**config.mk**
```make
export PLATFORM = asap7
export DESIGN_NAME = mdr_mem_ctrl
export DESIGN_NICKNAME = d
export VERILOG_FILES = /design/src/rtl/mdr_mem_ctrl.sv
export SDC_FILE = /design/constraint.sdc
export NUM_CORES = 1
export LEC_CHECK = 0
export BUFFER_PORTS_ARGS = -buffer_cell BUFx4_ASAP7_75t_R
export CELL_PAD_IN_SITES_DETAIL_PLACEMENT = 0
export CELL_PAD_IN_SITES_GLOBAL_PLACEMENT = 2
export CORE_UTILIZATION = 40
export CORNER = BC
export DETAILED_ROUTE_END_ITERATION = 10
export PLACE_DENSITY = 0.92
export SLEW_MARGIN = 10
export SYNTH_ARGS = -nofsm -noshare
export SYNTH_HDL_FRONTEND = slang
export SYNTH_SLANG_ARGS = --single-unit
```
**constraint.sdc**
```tcl
# times in ps, capacitances in fF
create_clock -name clk -period 355 [get_ports clk]
set_input_delay 71 -clock clk [delete_from_list [all_inputs] [get_ports clk]]
set_output_delay 71 -clock clk [all_outputs]
set_load 1 [all_outputs]
```
**src/rtl/mdr_mem_ctrl.sv**
```systemverilog
// Memory-access sequencer for the MAR/MDR pair: orders the MARin/MDRin/read
// strobes, drives the memory read/write strobes and bounds the wait for mem_ready.
module mdr_mem_ctrl #(
    parameter int WAIT_MAX = 15
) (
    input  logic clk,
    input  logic clr,
    input  logic rd_req,
    input  logic wr_req,
    input  logic mem_ready,
    output logic MARin,
    output logic MDRin,
    output logic read,
    output logic mem_rd,
    output logic mem_wr,
    output logic busy,
    output logic done,
    output logic timeout
);

    localparam int CW = $clog2(WAIT_MAX + 1);
    localparam logic [CW-1:0] CNT_LAST = CW'(WAIT_MAX - 1);

    typedef enum logic [2:0] {
        IDLE,
        LOAD_MAR,
        LOAD_MDR,
        RD_WAIT,
        RD_CAPTURE,
        WR_WAIT,
        DONE,
        ERR
    } state_t;

    state_t        state_q, state_d;
    logic          is_wr_q, is_wr_d;
    logic [CW-1:0] cnt_q, cnt_d;
    logic          timeout_q, timeout_d;
    logic          marin_q, mdrin_q, read_q, mem_rd_q, mem_wr_q, busy_q, done_q;
    logic          marin_d, mdrin_d, read_d, mem_rd_d, mem_wr_d, busy_d, done_d;

    always_comb begin
        state_d   = state_q;
        is_wr_d   = is_wr_q;
        cnt_d     = cnt_q;
        timeout_d = timeout_q;
        case (state_q)
            IDLE: begin
                // A simultaneous read and write request resolves to the read.
                if (rd_req || wr_req) begin
                    is_wr_d   = !rd_req;
                    timeout_d = 1'b0;
                    state_d   = LOAD_MAR;
                end
            end
            LOAD_MAR: begin
                if (is_wr_q) begin
                    state_d = LOAD_MDR;
                end else begin
                    state_d = RD_WAIT;
                    cnt_d   = '0;
                end
            end
            LOAD_MDR: begin
                state_d = WR_WAIT;
                cnt_d   = '0;
            end
            RD_WAIT, WR_WAIT: begin
                if (mem_ready) begin
                    state_d = (state_q == RD_WAIT) ? RD_CAPTURE : DONE;
                end else if (cnt_q == CNT_LAST) begin
                    state_d = ERR;
                end else begin
                    cnt_d = cnt_q + CW'(1);
                end
            end
            RD_CAPTURE: state_d = DONE;
            DONE:       state_d = IDLE;
            ERR: begin
                timeout_d = 1'b1;
                state_d   = IDLE;
            end
            default:    state_d = IDLE;
        endcase
    end

    // Outputs are decoded from the next state so they register alongside it.
    always_comb begin
        marin_d  = (state_d == LOAD_MAR);
        mdrin_d  = (state_d == LOAD_MDR) || (state_d == RD_CAPTURE);
        read_d   = (state_d == RD_WAIT) || (state_d == RD_CAPTURE);
        mem_rd_d = (state_d == RD_WAIT) || (state_d == RD_CAPTURE);
        mem_wr_d = (state_d == WR_WAIT);
        busy_d   = (state_d != IDLE);
        done_d   = (state_d == DONE);
    end

    always_ff @(posedge clk or negedge clr) begin
        if (!clr) begin
            state_q   <= IDLE;
            is_wr_q   <= 1'b0;
            cnt_q     <= '0;
            timeout_q <= 1'b0;
            marin_q   <= 1'b0;
            mdrin_q   <= 1'b0;
            read_q    <= 1'b0;
            mem_rd_q  <= 1'b0;
            mem_wr_q  <= 1'b0;
            busy_q    <= 1'b0;
            done_q    <= 1'b0;
        end else begin
            state_q   <= state_d;
            is_wr_q   <= is_wr_d;
            cnt_q     <= cnt_d;
            timeout_q <= timeout_d;
            marin_q   <= marin_d;
            mdrin_q   <= mdrin_d;
            read_q    <= read_d;
            mem_rd_q  <= mem_rd_d;
            mem_wr_q  <= mem_wr_d;
            busy_q    <= busy_d;
            done_q    <= done_d;
        end
    end

    assign MARin   = marin_q;
    assign MDRin   = mdrin_q;
    assign read    = read_q;
    assign mem_rd  = mem_rd_q;
    assign mem_wr  = mem_wr_q;
    assign busy    = busy_q;
    assign done    = done_q;
    assign timeout = timeout_q;

endmodule

```
==> results.yml, run 1 <==
run_status:
  status: "complete, no violations"
global_route:
  grt_max_degree: 16
  grt_pass1_wl_um: 319
  grt_overflow_total: 0
  grt_usage_pct: 4.302
  grt_pass1_vias: 781
sta:
  worst_slew_pin_slew_ps: 75.59
  fin_tns_setup_ps: 0
  relSlewSlack_pct: 76.38
  finalClockSkew_ps: 2.208
  hold_violations: 0
  fmax_mhz: 5015
  finalSetupViolCount: 0
  grt_setup_unrepaired: "no"
  post-route-period-util_pct: 56.17
  whs_ps: 39.04
  fin_crit_ps: 199.4
  worst_slack_ps: 155.6
  maxSlewViolCount: 0
logic_synthesis:
  yosysTopAreaCell: "DFFASRHQNx1"
  synth_seq_cells: 15
  yosysSeqAreaShare_pct: 45.83
  synth_area_sq_um: 12.41
  synth_top_cell_area_share_pct: 45.83
  syn_inst: 90
  ys_types: 23
  syn_area_per_cell_sq_um: 0.1379
  ys_async_sr_fraction_pct: 100.0
  synth-main-ff-cell: "DFFASRHQNx1"
  synth-warning-count: 1
  yosys-top-cells-area: "DFFASRHQNx1 46%, OA21x2 7.4%, INVx1 6.0%, BUFx6f 4.7%, AND3x1 4.2%"
routing:
  viasPerCell: 5.117
  route.detailed.drc: 0
  dr_wl_m4_um: 12
  wl_per_cell_um: 1.195
  ant_nets: 0
  wl_m2_um: 75
  vias: 788
  wl_um: 184
  wl_m3_um: 88
  first_iter_violations: 17
  drt-pass1-iter-count: 3
cells_and_area:
  drive_above_1_share_pct: 34.21
  nets: 120
  final_area_sq_um: 14.97
  antennaDiodeCount: 0
  area_growth_pct: 20.68
placed_design:
  dpl_worst_slack_ps: 159.5
  dp.final_hpwl_um: 145.8
  placed_cell_area_sq_um: 14.68
  port_buffers: 12
  finalWeightedCongestion: 0.4659
min_path:
  min_path_type: "in2async"
clock_tree:
  cts_hold_buf: 0
  clockBufferDepth: 2
  path_clk_slew_ps: 19
  cts-root-buf: "BUFx2"
  htree_levels: 1
  cts_tree: "built"
  clock_latency_ps: 31
  cts_setup_buffers: 0
  cts_made_buffers: 3
  clock-sinks: 15
  cts_resized: 0
setup_path:
  r2r_slack_ps: 156
  critical_path_class: "reg2reg"
  r2r-end: "cnt_q[2]"
  worstReg2RegStart: "state_q[2]"
  start_kind: "register"
  crit_fanout: 12
  endpoint_kind: "register"
  setup.worst_path.start: "state_q[2]"
  rr_worst_depth: 5
  crit_required_ps: 373
  arrival_ps: 218
floorplanning:
  dieArea_sq_um: 57.29
  start_util_pct: 41.72
  die_y_um: 7.569
  core_sq_um: 29.74
  rows: 20
  io_pins: 13
  fp.dieW_um: 7.569
pwr:
  seqPwrFrac_pct: 37.5
  swShare_pct: 38.06
  power.density_mw_per_mm2: 23220
  p_int_uw: 215.4
  worst_ir_drop_vdd_uv: 7940
  power.switching_uw: 132.3
  p_leak_uw: 0.006790
  clkPwrFrac_pct: 10.0
  p_comb_share_pct: 52.5
job:
  maxCapViolCount: 0
==> how the worst max path moves through the flow <==
stage | endpoint | slack [ps] | cells after the start
2_1_floorplan | cnt_q[3] | 177 | 6
3_3_place_gp | cnt_q[3] | 163 | 5
3_5_place_dp | cnt_q[2] | 159 | 5
4_1_cts | cnt_q[2] | 156 | 5
5_1_grt | cnt_q[2] | 149 | 5
6_report | cnt_q[2] | 156 | 5
==> through the flow <==
step | total power [uW] | util, % | std cells
after floorplan | 302.8 | - | 104
after global placement | 314.2 | 49.36 | 150
after detailed placement | 315.3 | 49.36 | 150
after CTS | 349.1 | 50.34 | 154
after global routing | 361.2 | 50.34 | 154
final | 347.7 | 50.34 | 154
==> power by group through the flow <==
stage	Sequential (uW)	Combinational, uW	Clock [uW]
floorplan	119	184	0
global placement	132	182	0
detailed placement	132	183	0
CTS	130	183	35.5
global route	133	192	36.5
finish	130	183	34.7
==> layout by cell type, fill, tap and decap left out, types with 2 or more instances in the layout <==
cell         count
OR3x1            3
BUFx4           12
AND3x1           6
AO21x1           4
NOR2x1           6
AND2x2           5
DFFASRHQNx1     15
INVx1           17
TIEHIx1         15
NAND2x1          4
BUFx2            4
AO221x2          3
OA21x2           9
AND3x2           2
==> state kept, by name, summed over array words and instances, names as in the netlist <==
signal   count
MARin        1
MDRin        1
busy         1
cnt_q        4
done         1
is_wr_q      1
mem_rd       1
mem_wr       1
state_q      3
timeout      1
==> critical path, stage by stage (launching register included) <==
cell         delay, ps
DFFASRHQNx1         74
XOR2x2              36
AND2x4              15
AND3x1              25
AND3x1              20
AO221x2             16
==> synth_stat cells, types with 2 or more instances <==
cell,n
OA21x2,9
AO21x1,4
DFFASRHQNx1,15
OR3x1,3
NOR2x1,6
BUFx6f,4
NAND2x1,4
AND3x1,6
AND2x2,5
AND3x2,2
AO221x2,3
INVx1,17
BUFx2,2
==> per-layer routing <==
metal / up-vias / share of wire (%) / GRT usage (%)
M7: - / 0 / 0
M2: 432 / 41 / 9.756
M3: 25 / 48 / 8.252
M5: 0 / 3.8 / 1.820
M1: 321 / - / -
M6: 0 / 0 / 0
M4: 10 / 6.5 / 1.354
==> area by class of cell <==
type | instances | area (sq um)
fillers | 171 | 14.77
well taps | 40 | 1.166
flip-flops and latches | 15 | 5.686
tie cells | 15 | 0.6561
clock buffers | 4 | 0.2916
repair buffers | 12 | 1.225
inverters | 18 | 0.8019
multi-input cells | 50 | 5.147
==> logic make-up after synthesis <==
kind of cell | share of synthesized area, %
xor gates and xnor gates | 1.293
buffers and inverters | 12.34
other | 0.3525
and+or+nand+nor | 21.39
AOI/OAI and AO/OA | 18.80
DFF | 45.83
No activity file was read; power rests on OpenSTA's default activity.
==> run 2: changes to the inputs <==
- CORE_ASPECT_RATIO: not set -> 2
- CORE_UTILIZATION: 40 -> 37
- PLACE_DENSITY: 0.92 -> 0.87
- clock period: 355 -> 200 ps (I/O delays scaled with it)
==> run 2 against run 1 <==
Against the previous run: clock power rose by 77%; count of clock-buffer cells in the layout unchanged; worst setup slack got worse by 130 ps; core utilization is 2.4 points lower; largest cell class unchanged.
==> results.yml, run 2 (synthesis results as in run 1) <==
clock_tree:
  path_clk_slew_ps: 19
  htree_levels: 1
  cts_setup_buffers: 0
  cts_resized: 0
  cts-root-buf: "BUFx2"
  cts_hold_buf: 0
  clockBufferDepth: 2
  cts_made_buffers: 3
  clock_latency_ps: 31
  cts_tree: "built"
  clock-sinks: 15
sta:
  fmax_mhz: 5612
  fin_tns_setup_ps: 0
  fin_crit_ps: 178.2
  worst_slack_ps: 21.81
  whs_ps: 8.326
  maxSlewViolCount: 0
  post-route-period-util_pct: 89.09
  finalSetupViolCount: 0
  grt_setup_unrepaired: "no"
  hold_violations: 0
  finalClockSkew_ps: 2.018
  worst_slew_pin_slew_ps: 41.30
  relSlewSlack_pct: 87.09
cells_and_area:
  multi_input_area_sq_um: 5.147
  n_fill_cell: 187
  layout_common_cells: "17 x INVx1, 15 x DFFASRHQNx1, 15 x TIEHIx1, 12 x BUFx4, 9 x OA21x2"
  largest_register_ffs: 4
  regArea_sq_um: 5.686
  area_growth_pct: 26.79
  antennaDiodeCount: 0
  final_util_pct: 47.96
  top_register: "cnt_q"
  final_common_cell: "INVx1"
  nets: 122
  drive_above_1_share_pct: 35.34
  top_regs: "cnt_q (4), state_q (3)"
job:
  maxCapViolCount: 0
global_route:
  grt_max_degree: 16
  grt_overflow_total: 0
  grt_usage_pct: 4.146
  grt_pass1_vias: 773
  grt_pass1_wl_um: 316
min_path:
  min_path_type: "in2async"
setup_path:
  start_kind: "register"
  critical_path_class: "reg2reg"
  crit_fanout: 6
  arrival_ps: 197
  endpoint_kind: "register"
  crit_required_ps: 219
placed_design:
  dp.final_hpwl_um: 151.7
  finalWeightedCongestion: 0.5163
  dpl_worst_slack_ps: 26.54
  port_buffers: 12
routing:
  ant_nets: 0
  wl_m3_um: 96
  viasPerCell: 4.767
  wl_um: 187
  wl_m2_um: 61
  vias: 839
  wl_per_cell_um: 1.063
  first_iter_violations: 15
  route.detailed.drc: 0
  drt-pass1-iter-count: 2
  dr_wl_m4_um: 22
floorplanning:
  core_sq_um: 32.81
  io_pins: 13
  dieArea_sq_um: 62.09
  rows: 30
  start_util_pct: 37.82
  die_y_um: 10.19
  fp.dieW_um: 6.094
pwr:
  worst_ir_drop_vdd_uv: 9414
  power.density_mw_per_mm2: 39920
  p_leak_uw: 0.006938
  total_power_uw: 628.0
run_status:
  status: "complete, no violations"
==> run 2: stage by stage <==
stage,instance area [sq um],instances
2_1_floorplan,13.02,104
3_3_place_gp,15.44,172
3_5_place_dp,15.44,172
4_1_cts,15.73,176
5_1_grt,15.73,176
6_report,15.73,176
==> run 2: layout make-up <==
type / count / area share, %
inverters: 18 / 5.097
clock buffers: 4 / 1.854
repair buffers: 14 / 8.897
well taps: 60 / 11.12
flip-flops and latches: 15 / 36.14
tie cells: 15 / 4.171
multi-input cells: 50 / 32.72
==> run 2: layer usage <==
layer	up-vias	global-route usage, %	share of wire [%]
M7	-	0	0
M6	0	0	0
M5	0	2.190	3.2
M4	9	1.852	12
M3	48	8.380	51
M2	457	7.881	33
M1	325	-	-
==> run 2: final timing paths <==
| path | slack [ps] | endpoint | from | cells after the start |
|---|---|---|---|---|
| worst min-delay path | 8 | done | clr | 1 |
| worst max register to register | 22 | cnt_q[2] | state_q[0] | 5 |
| max in group asynchronous | 179 | cnt_q[3] | clr | 1 |
| worst min register to register | 48 | timeout | timeout | 2 |
| worst max-delay path | 22 | cnt_q[2] | state_q[0] | 5 |
| min in group clk | 27 | is_wr_q | rd_req | 3 |
==> run 2: power by group <==
| group | internal (uW) | total (uW) | switching [uW] |
|---|---|---|---|
| clock | 26.6 | 61.5 | 34.8 |
| combinational | 191 | 356 | 165 |
| sequential | 173 | 211 | 37.5 |
==> run 2: critical path: stages (launching register included) <==
cell and delay (ps):
DFFASRHQNx1 57, INVx1 28, AND2x4 19, AND3x1 25
AND3x1 19, AO221x2 16
